[src/rtl/rf_cfg_pkg.sv]
// Shared select-mode codes, scheduler state encoding and sizing/arbitration helpers.
// Latency: none (types and constant functions only).
// Backpressure: n/a.
package rf_cfg_pkg;

  // Bus owner codes presented on rf_cfg_select_mode
  typedef enum logic [2:0] {
    SEL_ADF  = 3'd0,
    SEL_ADS  = 3'd1,
    SEL_PARK = 3'd2
  } sel_mode_e;

  // Scheduler states; one transaction walks IDLE -> SETTLE -> START -> WAIT -> DONE
  typedef enum logic [2:0] {
    ST_IDLE   = 3'd0,
    ST_SETTLE = 3'd1,
    ST_START  = 3'd2,
    ST_WAIT   = 3'd3,
    ST_DONE   = 3'd4
  } sched_state_e;

  // Width of a counter that runs 0..n-1; never narrower than one bit
  function automatic int cnt_width(input int n);
    return (n > 1) ? $clog2(n) : 1;
  endfunction

  // Round-robin pick: a sole requester wins, a tie goes to whoever was not served last
  function automatic logic pick_ads(input logic adf_pend, input logic ads_pend,
                                    input logic last_ads);
    return ads_pend && (!adf_pend || !last_ads);
  endfunction

endpackage

[src/rtl/rf_mon_timer.sv]
// Free-running monitor interval timer; ticks once per MON_PERIOD cycles while enabled.
// Latency: first tick is the MON_PERIOD-th enabled cycle; tick is decoded from the count register.
// Backpressure: none; ticks are fire-and-forget, the consumer coalesces them.
module rf_mon_timer
  import rf_cfg_pkg::*;
#(
  parameter int MON_PERIOD = 50000,
  localparam int MW = cnt_width(MON_PERIOD)
) (
  input  logic          spi_clk,
  input  logic          sys_rest_n,
  input  logic          mon_en,
  output logic          mon_tick,
  output logic [MW-1:0] mon_cnt
);

  localparam logic [MW-1:0] LAST = MW'(MON_PERIOD - 1);

  logic [MW-1:0] r_cnt;
  logic          w_wrap;

  assign w_wrap   = mon_en && (r_cnt == LAST);
  assign mon_tick = w_wrap;
  assign mon_cnt  = r_cnt;

  // Count 0..MON_PERIOD-1 while enabled; disabling parks the count at zero
  always_ff @(posedge spi_clk or negedge sys_rest_n) begin
    if (!sys_rest_n) begin
      r_cnt <= '0;
    end else if (!mon_en || w_wrap) begin
      r_cnt <= '0;
    end else begin
      r_cnt <= r_cnt + 1'b1;
    end
  end

endmodule

[src/rtl/rf_spi_sched.sv]
// Arbitrates the shared RF config SPI bus between ADF4351 setup and ADS8332 reads/monitoring.
// Latency: select changes the cycle after grant, start SETTLE cycles later, ack the cycle after spi_done.
// Backpressure: requests are levels held until ack; a busy bus simply delays the grant.
module rf_spi_sched
  import rf_cfg_pkg::*;
#(
  parameter int MON_PERIOD = 50000,
  parameter int SETTLE     = 16,
  parameter int TIMEOUT    = 4096
) (
  input  logic       spi_clk,
  input  logic       sys_rest_n,
  input  logic       adf_req,
  input  logic       ads_req,
  input  logic       mon_en,
  input  logic       spi_done,
  input  logic       err_clr,
  output logic [2:0] rf_cfg_select_mode,
  output logic       adf4351_spi_start,
  output logic       ads8332_spi_start,
  output logic       adf_ack,
  output logic       ads_ack,
  output logic       sched_busy,
  output logic       timeout_err,
  output logic       mon_ovf
);

  localparam int SW = cnt_width(SETTLE);
  localparam int TW = cnt_width(TIMEOUT);
  localparam int MW = cnt_width(MON_PERIOD);

  localparam logic [SW-1:0] SETTLE_LAST  = SW'(SETTLE - 1);
  localparam logic [TW-1:0] TIMEOUT_LAST = TW'(TIMEOUT - 1);

  sched_state_e  r_state;
  sched_state_e  w_state_nxt;
  logic          r_grant_ads;     // owner of the current transaction, and of the last one once idle
  logic [SW-1:0] r_settle_cnt;
  logic [TW-1:0] r_wait_cnt;
  logic          r_mon_pend;
  logic          r_timeout_err;
  logic          r_mon_ovf;

  logic          w_mon_tick;
  logic [MW-1:0] w_mon_cnt;
  logic          w_unused_mon_cnt;
  logic          w_ads_pend;
  logic          w_any_pend;
  logic          w_pick_ads;
  logic          w_grant_load;
  logic          w_settle_end;
  logic          w_timeout_hit;
  logic          w_wait_end;
  logic          w_pend_clr;
  sel_mode_e     w_grant_sel;

  rf_mon_timer #(
    .MON_PERIOD (MON_PERIOD)
  ) u_mon_timer (
    .spi_clk    (spi_clk),
    .sys_rest_n (sys_rest_n),
    .mon_en     (mon_en),
    .mon_tick   (w_mon_tick),
    .mon_cnt    (w_mon_cnt)
  );

  // The raw monitor count is a debug tap only; the scheduler acts on the tick
  assign w_unused_mon_cnt = ^w_mon_cnt;

  // A monitor tick stands in for a software ADS read until it is served
  assign w_ads_pend   = ads_req || r_mon_pend;
  assign w_any_pend   = adf_req || w_ads_pend;
  assign w_pick_ads   = pick_ads(adf_req, w_ads_pend, r_grant_ads);
  assign w_grant_load = (r_state == ST_IDLE) && w_any_pend;
  assign w_grant_sel  = r_grant_ads ? SEL_ADS : SEL_ADF;

  assign w_settle_end = (r_state == ST_SETTLE) && (r_settle_cnt == SETTLE_LAST);
  // spi_done on the last allowed cycle counts as a clean finish, not a timeout
  assign w_timeout_hit = (r_state == ST_WAIT) && !spi_done && (r_wait_cnt == TIMEOUT_LAST);
  assign w_wait_end    = (r_state == ST_WAIT) && (spi_done || (r_wait_cnt == TIMEOUT_LAST));
  assign w_pend_clr    = (r_state == ST_DONE) && r_grant_ads;

  assign timeout_err = r_timeout_err;
  assign mon_ovf     = r_mon_ovf;

  // State register; reset drops straight to IDLE and every decoded output follows at once
  always_ff @(posedge spi_clk or negedge sys_rest_n) begin
    if (!sys_rest_n) begin
      r_state <= ST_IDLE;
    end else begin
      r_state <= w_state_nxt;
    end
  end

  // Next-state and Moore output decode from the registered state and grant
  always_comb begin
    w_state_nxt        = r_state;
    rf_cfg_select_mode = SEL_PARK;
    adf4351_spi_start  = 1'b0;
    ads8332_spi_start  = 1'b0;
    adf_ack            = 1'b0;
    ads_ack            = 1'b0;
    sched_busy         = 1'b0;
    case (r_state)
      ST_IDLE: begin
        if (w_any_pend) begin
          w_state_nxt = ST_SETTLE;
        end
      end
      ST_SETTLE: begin
        if (w_settle_end) begin
          w_state_nxt = ST_START;
        end
      end
      ST_START: begin
        adf4351_spi_start = !r_grant_ads;
        ads8332_spi_start = r_grant_ads;
        w_state_nxt       = ST_WAIT;
      end
      ST_WAIT: begin
        if (w_wait_end) begin
          w_state_nxt = ST_DONE;
        end
      end
      ST_DONE: begin
        adf_ack     = !r_grant_ads;
        ads_ack     = r_grant_ads;
        w_state_nxt = ST_IDLE;
      end
      default: begin
        w_state_nxt = ST_IDLE;
      end
    endcase
    if (r_state != ST_IDLE) begin
      sched_busy         = 1'b1;
      rf_cfg_select_mode = w_grant_sel;
    end
  end

  // Latch the winner when leaving IDLE; it doubles as "last served" for round-robin
  always_ff @(posedge spi_clk or negedge sys_rest_n) begin
    if (!sys_rest_n) begin
      r_grant_ads <= 1'b1;
    end else if (w_grant_load) begin
      r_grant_ads <= w_pick_ads;
    end
  end

  // Settle guard counter: runs 0..SETTLE-1 inside SETTLE only
  always_ff @(posedge spi_clk or negedge sys_rest_n) begin
    if (!sys_rest_n) begin
      r_settle_cnt <= '0;
    end else if ((r_state == ST_SETTLE) && !w_settle_end) begin
      r_settle_cnt <= r_settle_cnt + 1'b1;
    end else begin
      r_settle_cnt <= '0;
    end
  end

  // Transfer watchdog: runs 0..TIMEOUT-1 inside WAIT, cleared the moment WAIT ends
  always_ff @(posedge spi_clk or negedge sys_rest_n) begin
    if (!sys_rest_n) begin
      r_wait_cnt <= '0;
    end else if ((r_state == ST_WAIT) && !w_wait_end) begin
      r_wait_cnt <= r_wait_cnt + 1'b1;
    end else begin
      r_wait_cnt <= '0;
    end
  end

  // Pending monitor read: a fresh tick beats the clear from a finishing ADS transfer
  always_ff @(posedge spi_clk or negedge sys_rest_n) begin
    if (!sys_rest_n) begin
      r_mon_pend <= 1'b0;
    end else if (w_mon_tick) begin
      r_mon_pend <= 1'b1;
    end else if (w_pend_clr) begin
      r_mon_pend <= 1'b0;
    end
  end

  // Sticky error flags; a new event in the same cycle as err_clr keeps the flag set
  always_ff @(posedge spi_clk or negedge sys_rest_n) begin
    if (!sys_rest_n) begin
      r_timeout_err <= 1'b0;
      r_mon_ovf     <= 1'b0;
    end else begin
      r_timeout_err <= w_timeout_hit || (r_timeout_err && !err_clr);
      r_mon_ovf     <= (w_mon_tick && r_mon_pend) || (r_mon_ovf && !err_clr);
    end
  end

endmodule

[config.mk]
export PLATFORM = ihp-sg13g2
export DESIGN_NAME = rf_spi_sched
export DESIGN_NICKNAME = d
export VERILOG_FILES = /design/src/rtl/rf_cfg_pkg.sv /design/src/rtl/rf_mon_timer.sv /design/src/rtl/rf_spi_sched.sv
export SDC_FILE = /design/constraint.sdc
export NUM_CORES = 1
export LEC_CHECK = 0
export ABC_AREA = 0
export BUFFER_PORTS_ARGS = -buffer_cell sg13g2_buf_2
export CAP_MARGIN = 20
export CORE_MARGIN = 30
export CORE_UTILIZATION = 45
export CTS_BUF_LIST = sg13g2_buf_16
export CTS_CLUSTER_DIAMETER = 60
export DETAILED_ROUTE_END_ITERATION = 10
export GPL_ROUTABILITY_DRIVEN = 0
export GPL_TIMING_DRIVEN = 0
export PLACE_DENSITY = 0.64
export SLEW_MARGIN = 20
export SYNTH_ARGS = -nofsm -noshare
export SYNTH_HDL_FRONTEND = slang
export SYNTH_SLANG_ARGS = --single-unit
[constraint.sdc]
create_clock -name spi_clk -period 1.2 [get_ports spi_clk]
set_input_delay 0.06 -clock spi_clk [delete_from_list [all_inputs] [get_ports spi_clk]]
set_output_delay 0.06 -clock spi_clk [all_outputs]
set_load 0.03 [all_outputs]
==> results of run 1 <==
[state kept, by name, summed over array words and instances (netlist names)]
| name | flops |
|---|---|
| r_grant_ads | 1 |
| timeout_err | 1 |
| r_mon_pend | 1 |
| u_mon_timer.mon_cnt | 16 |
| mon_ovf | 1 |
| r_wait_cnt | 12 |
| r_settle_cnt | 4 |
| r_state | 3 |
[kinds of logic (layout without fill, tap and decap cells)]
kind of cell              count (synthesis)  in the layout
other                                     1              1
and+or+nand+nor                         100            100
xor gates and xnor gates                 29             29
DFF                                      39             39
AOI/OAI and AO/OA                        12             12
buffers and inverters                    15             51
[routing by layer]
layer / up-vias / GRT usage [%]
Metal2: 609 / 9.19
Metal4: 0 / 0
Metal5: - / 0
Metal1: 765 / -
Metal3: 5 / 5.29
[synthesized netlist by cell type]
| master | number |
|---|---|
| nand3_1 | 9 |
| xor2_1 | 8 |
| a21o_1 | 4 |
| nor2b_1 | 4 |
| nand4_1 | 7 |
| nand3b_1 | 1 |
| tielo | 1 |
| nor2_1 | 37 |
| dfrbpq_1 | 39 |
| nand2_1 | 10 |
| inv_1 | 10 |
| nor4_2 | 1 |
| buf_8 | 1 |
| nor4_1 | 11 |
| or2_1 | 2 |
| or3_1 | 1 |
| a21oi_1 | 3 |
| and2_1 | 6 |
| buf_1 | 4 |
| o21ai_1 | 5 |
| and4_1 | 2 |
| xnor2_1 | 21 |
| nor2b_2 | 1 |
| nor3_1 | 8 |
[per-stage QoR]
stage	hold WS (ns)	setup TNS (ns)	setup slack, ns	cell area, um2
3_3_place_gp	0.223	-0.103	-0.0628	3590
3_5_place_dp	0.222	-0.119	-0.0579	3650
2_1_floorplan	0.134	0	0.0866	3460
6_report	0.0528	0	0.0883	4130
4_1_cts	0.0455	0	0.0165	4080
5_1_grt	0.0399	-0.0245	-0.0106	4130
[worst register-to-register path: cells and delay by family (launching register included)]
kind	cells	stage delay [ns]
buffers and inverters	2	0.25
AND/OR/NAND/NOR	3	0.39
AO/OA/AOI/OAI	1	0.13
flip-flops	1	0.22
[layout make-up]
type,count,area [um2],area share [%]
buffer,4,47.2,1.14
clock buffer,9,408,9.88
clock inverter,1,5.44,0.132
inverter,10,54.4,1.32
multi-input combinational,141,1470,35.5
sequential,39,1910,46.3
tie,1,7.26,0.176
timing repair buffer,27,229,5.53
[how the worst min path moves through the flow]
stage | endpoint | slack, ns
after floorplan | timeout_err | 0.13
after global placement | timeout_err | 0.22
after detailed placement | timeout_err | 0.22
after CTS | timeout_err | 0.05
after global routing | timeout_err | 0.04
final | timeout_err | 0.05
[repair_timing]
item,4_1_cts,5_1_grt
endpoints found under the setup margin,16,16
setup buffers,2,2
pin swaps,1,3
resized for setup,1,7
[power by group through the flow]
stage	Combinational [mW]	Clock [mW]	Sequential [mW]
2_1_floorplan	0.245	0	2.02
5_1_grt	0.397	1.57	2.04
3_5_place_dp	0.360	0	2.04
3_3_place_gp	0.346	0	2.04
4_1_cts	0.363	1.53	2.03
6_report	0.362	1.51	2.03
==> flow_summary.json, run 1 <==
{
  "status": "finished clean",
  "slowest_stage": "dfrbpq_1",
  "hp-start": "err_clr",
  "synth-compound-area-share_pct": 3.57,
  "cts_tree": "built",
  "antenna_left": 0,
  "synth.top_cell.area_share_pct": 55.2,
  "syn2layout_area_growth_pct": 19.5,
  "dr.max_layer_used": "Metal4",
  "drc": 0,
  "power_mw": 3.90,
  "grtUsageTotal_pct": 3.51,
  "dp.cells": 219,
  "wl_metal3_um": 2130,
  "cell_internal_pwr_mw": 3.17,
  "worstSetupEndpointType": "register",
  "maxSlewViolCount": 0,
  "finalNonFillerCells": 232,
  "rr_startpoint": "u_mon_timer.mon_cnt[1]",
  "core-area_um2": 7600,
  "wl_metal2_um": 3140,
  "worstMarginPinSlew_ns": 0.320,
  "max_clock_freq_mhz": 899,
  "p_per_area_nw_per_um2": 945,
  "synth-simple-area-share_pct": 25.7,
  "hold_depth": 2,
  "drt_pre_antenna_iters": 4,
  "num_vias": 1379,
  "yosysTopAreaCell": "dfrbpq_1",
  "drv_cap": 0,
  "synthTopCellsByArea": "dfrbpq_1 55%, xnor2_1 8.8%, nor2_1 7.8%",
  "swShare_pct": 18.7,
  "clk_path_buf_depth": 2,
  "synth_seq_area_share_pct": 55.2,
  "die-area_um2": 21800,
  "synth_mux_area_share_pct": 0,
  "cp.required_ns": 1.24,
  "nFillCells": 410,
  "cts_buffers": 9,
  "critical_path_class": "reg2reg",
  "die_y_um": 148,
  "synth_comb_area_leader": "simple AND/OR/NAND/NOR gates",
  "vias_per_cell": 5.94,
  "start_util_pct": 45.5,
  "mappedNetlistNets": 203,
  "clk_latency_ns": 0.16,
  "cpLargestDelayFamily": "simple AND/OR/NAND/NOR gates",
  "hold_path_class": "in2reg",
  "grt_pass1_wl_um": 8300,
  "syn_area_per_cell_um2": 17.6,
  "cp_num_buf_inv": 2,
  "grt_antenna_before_repair": 0,
  "reg2reg_to": "u_mon_timer.mon_cnt[6]",
  "layout_common_cells": "37 x nor2_1, 37 x dfrbpq_1, 21 x xnor2_1",
  "cts.sinks": 39,
  "wl_um": 5300,
  "ys_ff_latch": 39,
  "ctsHoldBuffers": 0,
  "n_antenna_cell": 0,
  "ir_worst_vdd_uv": 6280,
  "crit_start": "u_mon_timer.mon_cnt[1]",
  "cp.arrival_ns": 1.15,
  "drv_fanout": 0,
  "drt_iter0_drc": 67,
  "synth_cells": 196,
  "fin_crit_sh_pct": 92.6,
  "period_minus_slack_ns": 1.11,
  "grt_pass1_vias": 1412,
  "num-nets-final": 240,
  "netlist_area_um2": 3460,
  "dp_hpwl_um": 3820,
  "pwr-share-clk_pct": 38.6,
  "finalHoldViolCount": 0,
  "setup_violations": 0,
  "critPathMaxFanout": 8,
  "ioPinCount": 17,
  "postLayoutCoreUtil_pct": 54.4,
  "route.metal4.wl_um": 17,
  "nWellTaps": 0,
  "path_clk_slew_ns": 0.02,
  "skew_ns": 0.00248,
  "portBuffers": 15,
  "power_frac_seq_pct": 52.1,
  "die_width_um": 148,
  "leakage_nw": 241,
  "crit_path_start_kind": "register",
  "worstSetupPathDepth": 6,
  "avgRoutedWirePerCell_um": 22.8,
  "path_common_cell": "buf_2",
  "root_buffer": "buf_16",
  "r2r_slack_ns": 0.09,
  "drive_gt1_share_pct": 15.5,
  "switching_power_uw": 731,
  "grt_max_degree": 9,
  "crit_path_max_incr_delay_ns": 0.22,
  "crit_chain": "nand4_1 > or3_1 > o21ai_1 > buf_2 > buf_2 > nor2_1",
  "synth_xor_area_share_pct": 12.2,
  "yosysWarnings": 1,
  "fp-row-count": 23,
  "h-tree-depth": 3,
  "gr-total-overflow": 0,
  "critPathCapture": "u_mon_timer.mon_cnt[6]",
  "synth.distinct_cells": 24,
  "slew_headroom_pct": 87.2,
  "r2r_cells": 6,
  "power.share.combinational_pct": 9.3
}
Power figures use the tool's default switching activity.
==> inputs of run 2 (changes only) <==
--- a/config.mk
+++ b/config.mk
@@ -15,7 +15,7 @@
 export DETAILED_ROUTE_END_ITERATION = 10
 export GPL_ROUTABILITY_DRIVEN = 0
 export GPL_TIMING_DRIVEN = 0
-export PLACE_DENSITY = 0.64
+export PLACE_DENSITY = 0.67
 export SLEW_MARGIN = 20
 export SYNTH_ARGS = -nofsm -noshare
 export SYNTH_HDL_FRONTEND = slang
==> flow_summary.json, run 2 (same netlist as run 1, synthesis figures left out) <==
{
  "drt_iter0_drc": 78,
  "die_width_um": 148,
  "cp.required_ns": 1.23,
  "maxSlewViolCount": 0,
  "leakage_nw": 240,
  "grt_pass1_wl_um": 8270,
  "portBuffers": 15,
  "num-nets-final": 241,
  "crit_path_start_kind": "register",
  "drv_fanout": 0,
  "period_minus_slack_ns": 1.11,
  "r2r_cells": 6,
  "critPathMaxFanout": 8,
  "status": "finished clean",
  "skew_ns": 0.00151,
  "clk_latency_ns": 0.16,
  "cts_tree": "built",
  "drt_pre_antenna_iters": 4,
  "slowest_stage": "dfrbpq_1",
  "cts_buffers": 9,
  "dpl_cell_area_um2": 3660,
  "setup_violations": 0,
  "grtUsageTotal_pct": 3.38,
  "hold_path_class": "in2reg",
  "design_area_um2": 4150,
  "antenna_left": 0,
  "setup_slack_ns": 0.0858,
  "hold_end": "timeout_err",
  "finalHoldViolCount": 0,
  "max_clock_freq_mhz": 898,
  "die-area_um2": 21800,
  "ctsHoldBuffers": 0,
  "p_per_area_nw_per_um2": 934,
  "worstSetupEndpointType": "register",
  "drv_cap": 0,
  "multi_input_area_um2": 1470,
  "grt_pass1_vias": 1433,
  "grt_max_degree": 9,
  "hold_depth": 2,
  "root_buffer": "buf_16",
  "path_clk_slew_ns": 0.02,
  "gr-total-overflow": 0,
  "worstMarginPinSlew_ns": 0.300,
  "register_area_um2": 1910,
  "wl_um": 5240,
  "r2r_slack_ns": 0.09,
  "critical_path_class": "reg2reg",
  "dp_hpwl_um": 3830,
  "cp.arrival_ns": 1.15,
  "reg2reg_to": "r_state[2]",
  "start_util_pct": 45.5,
  "nFillCells": 410,
  "drc": 0,
  "finalNonFillerCells": 233,
  "largest_reg_flops": 16,
  "nWellTaps": 0,
  "h-tree-depth": 3,
  "n_antenna_cell": 0,
  "num_vias": 1382,
  "fp-row-count": 23,
  "fin_crit_sh_pct": 92.8,
  "ioPinCount": 17,
  "clk_path_buf_depth": 2,
  "slew_headroom_pct": 88.0,
  "grt_antenna_before_repair": 0,
  "hp-start": "err_clr",
  "cts.sinks": 39,
  "drive_gt1_share_pct": 15.5,
  "vias_per_cell": 5.93,
  "crit_path_max_incr_delay_ns": 0.21,
  "avgRoutedWirePerCell_um": 22.5,
  "core-area_um2": 7600,
  "crit_chain": "nand4_1 > buf_4 > nor4_2 > a21o_1 > buf_8 > nor2b_2",
  "dp.cells": 220,
  "syn2layout_area_growth_pct": 20.1,
  "layout_commonest_cell": "dfrbpq_1",
  "layout_common_cells": "38 x dfrbpq_1, 37 x nor2_1, 21 x xnor2_1",
  "rr_startpoint": "r_wait_cnt[2]",
  "die_y_um": 148,
  "ir_worst_vdd_uv": 4110,
  "post-place-ws_ns": -0.0949
}
[run 2: changes by cell type in the layout (fill, tap and decap cells not counted)]
| cell | delta |
|---|---|
| dfrbpq_2 | -1 |
| dfrbpq_1 | +1 |
| buf_1 | +1 |
| buf_2 | -2 |
| nor3_2 | +1 |
| nor3_1 | -1 |
| buf_4 | +2 |
[run 2: worst max-delay path by stage]
stage | start | endpoint | slack (ns) | depth (start not counted)
2_1_floorplan | r_wait_cnt[0] | r_state[2] | 0.09 | 5
3_3_place_gp | r_wait_cnt[0] | r_state[2] | -0.08 | 5
3_5_place_dp | r_wait_cnt[0] | r_state[2] | -0.09 | 5
4_1_cts | u_mon_timer.mon_cnt[0] | u_mon_timer.mon_cnt[11] | 0.04 | 6
5_1_grt | u_mon_timer.mon_cnt[1] | u_mon_timer.mon_cnt[14] | -0.01 | 6
6_report | r_wait_cnt[2] | r_state[2] | 0.09 | 6
[run 2: per-stage QoR]
stage	utilization, %	TNS [ns]	total power, mW	hold slack [ns]
finish	54.7	0	3.88	0.0426
global route	54.7	-0.0117	3.99	0.0349
CTS	53.9	0	3.91	0.0338
detailed placement	48.2	-0.384	2.40	0.206
global placement	47.3	-0.240	2.38	0.203
floorplan	-	0	2.26	0.134
[run 2: per-layer routing]
metal | global-route usage [%] | wire length [um] | part of all wire [%] | vias to the layer above
Metal4 | 0 | 3 | 0.057 | 0
Metal3 | 5.21 | 2260 | 43 | 2
Metal2 | 8.69 | 2970 | 57 | 616
Metal5 | 0 | 0 | 0 | -
Metal1 | - | - | - | 764
[run 2: power breakdown]
part	total, mW	switching, mW	internal, mW
clock	1.49	0.404	1.09
combinational	0.361	0.219	0.142
sequential	2.03	0.0902	1.94
[run 2: final cells by class]
type                       count  share of cell area (%)
clock inverter                 1                   0.131
tie                            1                   0.175
inverter                      10                    1.31
multi-input combinational    141                    35.5
sequential                    39                    46.0
clock buffer                   9                    9.83
timing repair buffer          27                    5.76
buffer                         5                    1.31
[run 2: worst max-delay path: cells and delay by family, from the launching register on]
kind / cells / cell delay (ns)
AO/OA/AOI/OAI: 1 / 0.17
AND/OR/NAND/NOR: 3 / 0.41
flip-flops: 1 / 0.21
buffers and inverters: 2 / 0.21
[run 2: what timing repair did]
item | 4_1_cts | 5_1_grt
setup buffers | 2 | 1
endpoints found under the hold margin | 0 | 0
pin swaps | 1 | 4
endpoints found under the setup margin | 17 | 10
resized for setup | 1 | 8
==> inputs of run 3 (changes only) <==
--- a/config.mk
+++ b/config.mk
@@ -19,4 +19,5 @@
 export SLEW_MARGIN = 20
 export SYNTH_ARGS = -nofsm -noshare
 export SYNTH_HDL_FRONTEND = slang
+export SYNTH_HIERARCHICAL = 1
 export SYNTH_SLANG_ARGS = --single-unit
==> flow_summary.json, run 3 <==
{
  "clk_latency_ns": 0.16,
  "ctsHoldBuffers": 0,
  "maxSlewViolCount": 0,
  "synthMostInstantiatedCell": "nor2_1",
  "mappedNetlistNets": 207,
  "switching_power_uw": 665,
  "route.metal4.wl_um": 70,
  "drt_pre_antenna_iters": 4,
  "cts.sinks": 39,
  "fin_crit_sh_pct": 92.1,
  "max_clock_freq_mhz": 905,
  "dp_hpwl_um": 3880,
  "pwr-share-clk_pct": 39.6,
  "ir_worst_vdd_uv": 7800,
  "cp.arrival_ns": 1.14,
  "slowest_stage": "dfrbpq_1",
  "crit_path_max_incr_delay_ns": 0.21,
  "power_mw": 3.81,
  "dp.cells": 224,
  "num_vias": 1421,
  "gr-total-overflow": 0,
  "cts_tree": "built",
  "synth_ff_type": "dfrbpq_1",
  "drv_fanout": 0,
  "yosysWarnings": 4,
  "cts_buffers": 9,
  "avgRoutedWirePerCell_um": 22.2,
  "cell_internal_pwr_mw": 3.15,
  "layout_common_cells": "43 x nor2_1, 39 x dfrbpq_1, 19 x xnor2_1, 19 x buf_2, 15 x inv_1",
  "post-place-ws_ns": -0.0802,
  "worstSetupEndpointType": "register",
  "multi_input_area_um2": 1420,
  "wl_metal2_um": 2740,
  "critPathMaxFanout": 8,
  "finalHoldViolCount": 0,
  "wl_metal3_um": 2480,
  "die_y_um": 148,
  "cp.required_ns": 1.24,
  "p_per_area_nw_per_um2": 925,
  "leakage_nw": 238,
  "r2r_cells": 7,
  "h-tree-depth": 3,
  "setup_slack_ns": 0.0951,
  "worstSetupPathDepth": 7,
  "root_buffer": "buf_16",
  "syn2layout_area_growth_pct": 19.2,
  "grt_pass1_wl_um": 8570,
  "synth_commonest_cells": "43 x nor2_1, 39 x dfrbpq_1, 19 x xnor2_1",
  "n_antenna_cell": 0,
  "layout_commonest_cell": "nor2_1",
  "start_util_pct": 45.7,
  "postLayoutCoreUtil_pct": 54.5,
  "path_clk_slew_ns": 0.02,
  "synth-compound-area-share_pct": 3.68,
  "vias_per_cell": 5.95,
  "critical_path_class": "reg2reg",
  "fp-row-count": 23,
  "synth.top_cell.area_share_pct": 55.3,
  "skew_ns": 0.00198,
  "syn_area_per_cell_um2": 17.3,
  "slew_headroom_pct": 88.5,
  "ioPinCount": 17,
  "synth-simple-area-share_pct": 26.1,
  "status": "finished clean",
  "synth_xor_area_share_pct": 11.4,
  "finalNonFillerCells": 239,
  "path_common_cell": "buf_2",
  "synth_comb_area_leader": "simple AND/OR/NAND/NOR gates",
  "swShare_pct": 17.4,
  "core-area_um2": 7550,
  "netlist_area_um2": 3450,
  "grtUsageTotal_pct": 3.52,
  "fin_setup_tns_ns": 0,
  "drc": 0,
  "synth_cells": 200,
  "cp_num_buf_inv": 3,
  "crit_chain": "nand4_1 > buf_4 > buf_2 > nor4_2 > buf_2 > nand3_1 > a21oi_1",
  "synth_mux_area_share_pct": 0,
  "grt_max_degree": 9,
  "worstMarginPinSlew_ns": 0.289,
  "grt_pass1_vias": 1479,
  "synth_seq_area_share_pct": 55.3,
  "yosysTopAreaCell": "dfrbpq_1",
  "ys_ff_latch": 39,
  "cpLargestDelayFamily": "buffers and inverters",
  "wl_um": 5300,
  "die-area_um2": 21800,
  "register_area_um2": 1910,
  "period_minus_slack_ns": 1.10,
  "power.share.combinational_pct": 7.3,
  "drt_iter0_drc": 55,
  "nFillCells": 413,
  "power_frac_seq_pct": 53.1,
  "synthTopCellsByArea": "dfrbpq_1 55%, nor2_1 9.0%, xnor2_1 8.0%",
  "hold_depth": 2,
  "drive_gt1_share_pct": 13.8,
  "rsz0062_at_grt": "no",
  "antenna_left": 0,
  "crit_path_start_kind": "register",
  "hold_path_class": "in2reg",
  "clk_path_buf_depth": 2,
  "die_width_um": 148,
  "grt_antenna_before_repair": 0,
  "drv_cap": 0,
  "largest_reg_flops": 16,
  "nWellTaps": 0,
  "setup_violations": 0,
  "num-nets-final": 247,
  "portBuffers": 15,
  "synth.distinct_cells": 27
}
-- run 3: metrics by stage --
stage          hold slack (ns)  area, um2
2_1_floorplan            0.134       3450
3_3_place_gp             0.207       3590
3_5_place_dp             0.213       3650
4_1_cts                 0.0390       4090
5_1_grt                 0.0419       4120
6_report                0.0473       4120
-- run 3: final timing paths --
path                                        start                       to  slack (ns)
max in group asynchronous              sys_rest_n   u_mon_timer/mon_cnt[1]        0.58
min in group asynchronous              sys_rest_n   u_mon_timer/mon_cnt[7]        0.08
min reg2reg                           timeout_err              timeout_err        0.30
min                                       err_clr              timeout_err        0.05
max                        u_mon_timer/mon_cnt[1]  u_mon_timer/mon_cnt[14]         0.1
max reg2reg                u_mon_timer/mon_cnt[1]  u_mon_timer/mon_cnt[14]         0.1
-- run 3: power by group through the flow --
stage	logic (mW)	clock network (mW)	registers, mW
CTS	0.282	1.53	2.02
detailed placement	0.283	0	2.03
global placement	0.267	0	2.03
finish	0.279	1.51	2.02
global route	0.312	1.58	2.04
floorplan	0.193	0	2.01
-- run 3: cell families (layout without fill, tap and decap cells) --
family / count (synthesis) / after routing
buf+inv: 18 / 57
flops: 39 / 39
xor+xnor: 27 / 27
compound gates: 13 / 13
simple gates: 102 / 102
other cells: 1 / 1
-- run 3: layout make-up --
type                            count  share of cell area (%)
Buffer                              4                   0.926
Sequential cell                    39                    46.4
Clock buffer                        9                    9.92
Clock inverter                      1                   0.132
Timing Repair Buffer               29                    6.08
Multi-Input combinational cell    142                    34.5
Tie cell                            1                   0.176
Inverter                           14                    1.85
-- run 3: repair_timing --
action,4_1_cts,5_1_grt
setup buffers,2,3
resized for setup,1,3
pin swaps,2,2
endpoints found under the setup margin,16,10
-- run 3: layer usage --
layer / share of wire (%) / global-route usage [%]
Metal5: 0 / 0
Metal3: 47 / 5.71
Metal4: 1.3 / 0
Metal2: 52 / 8.69
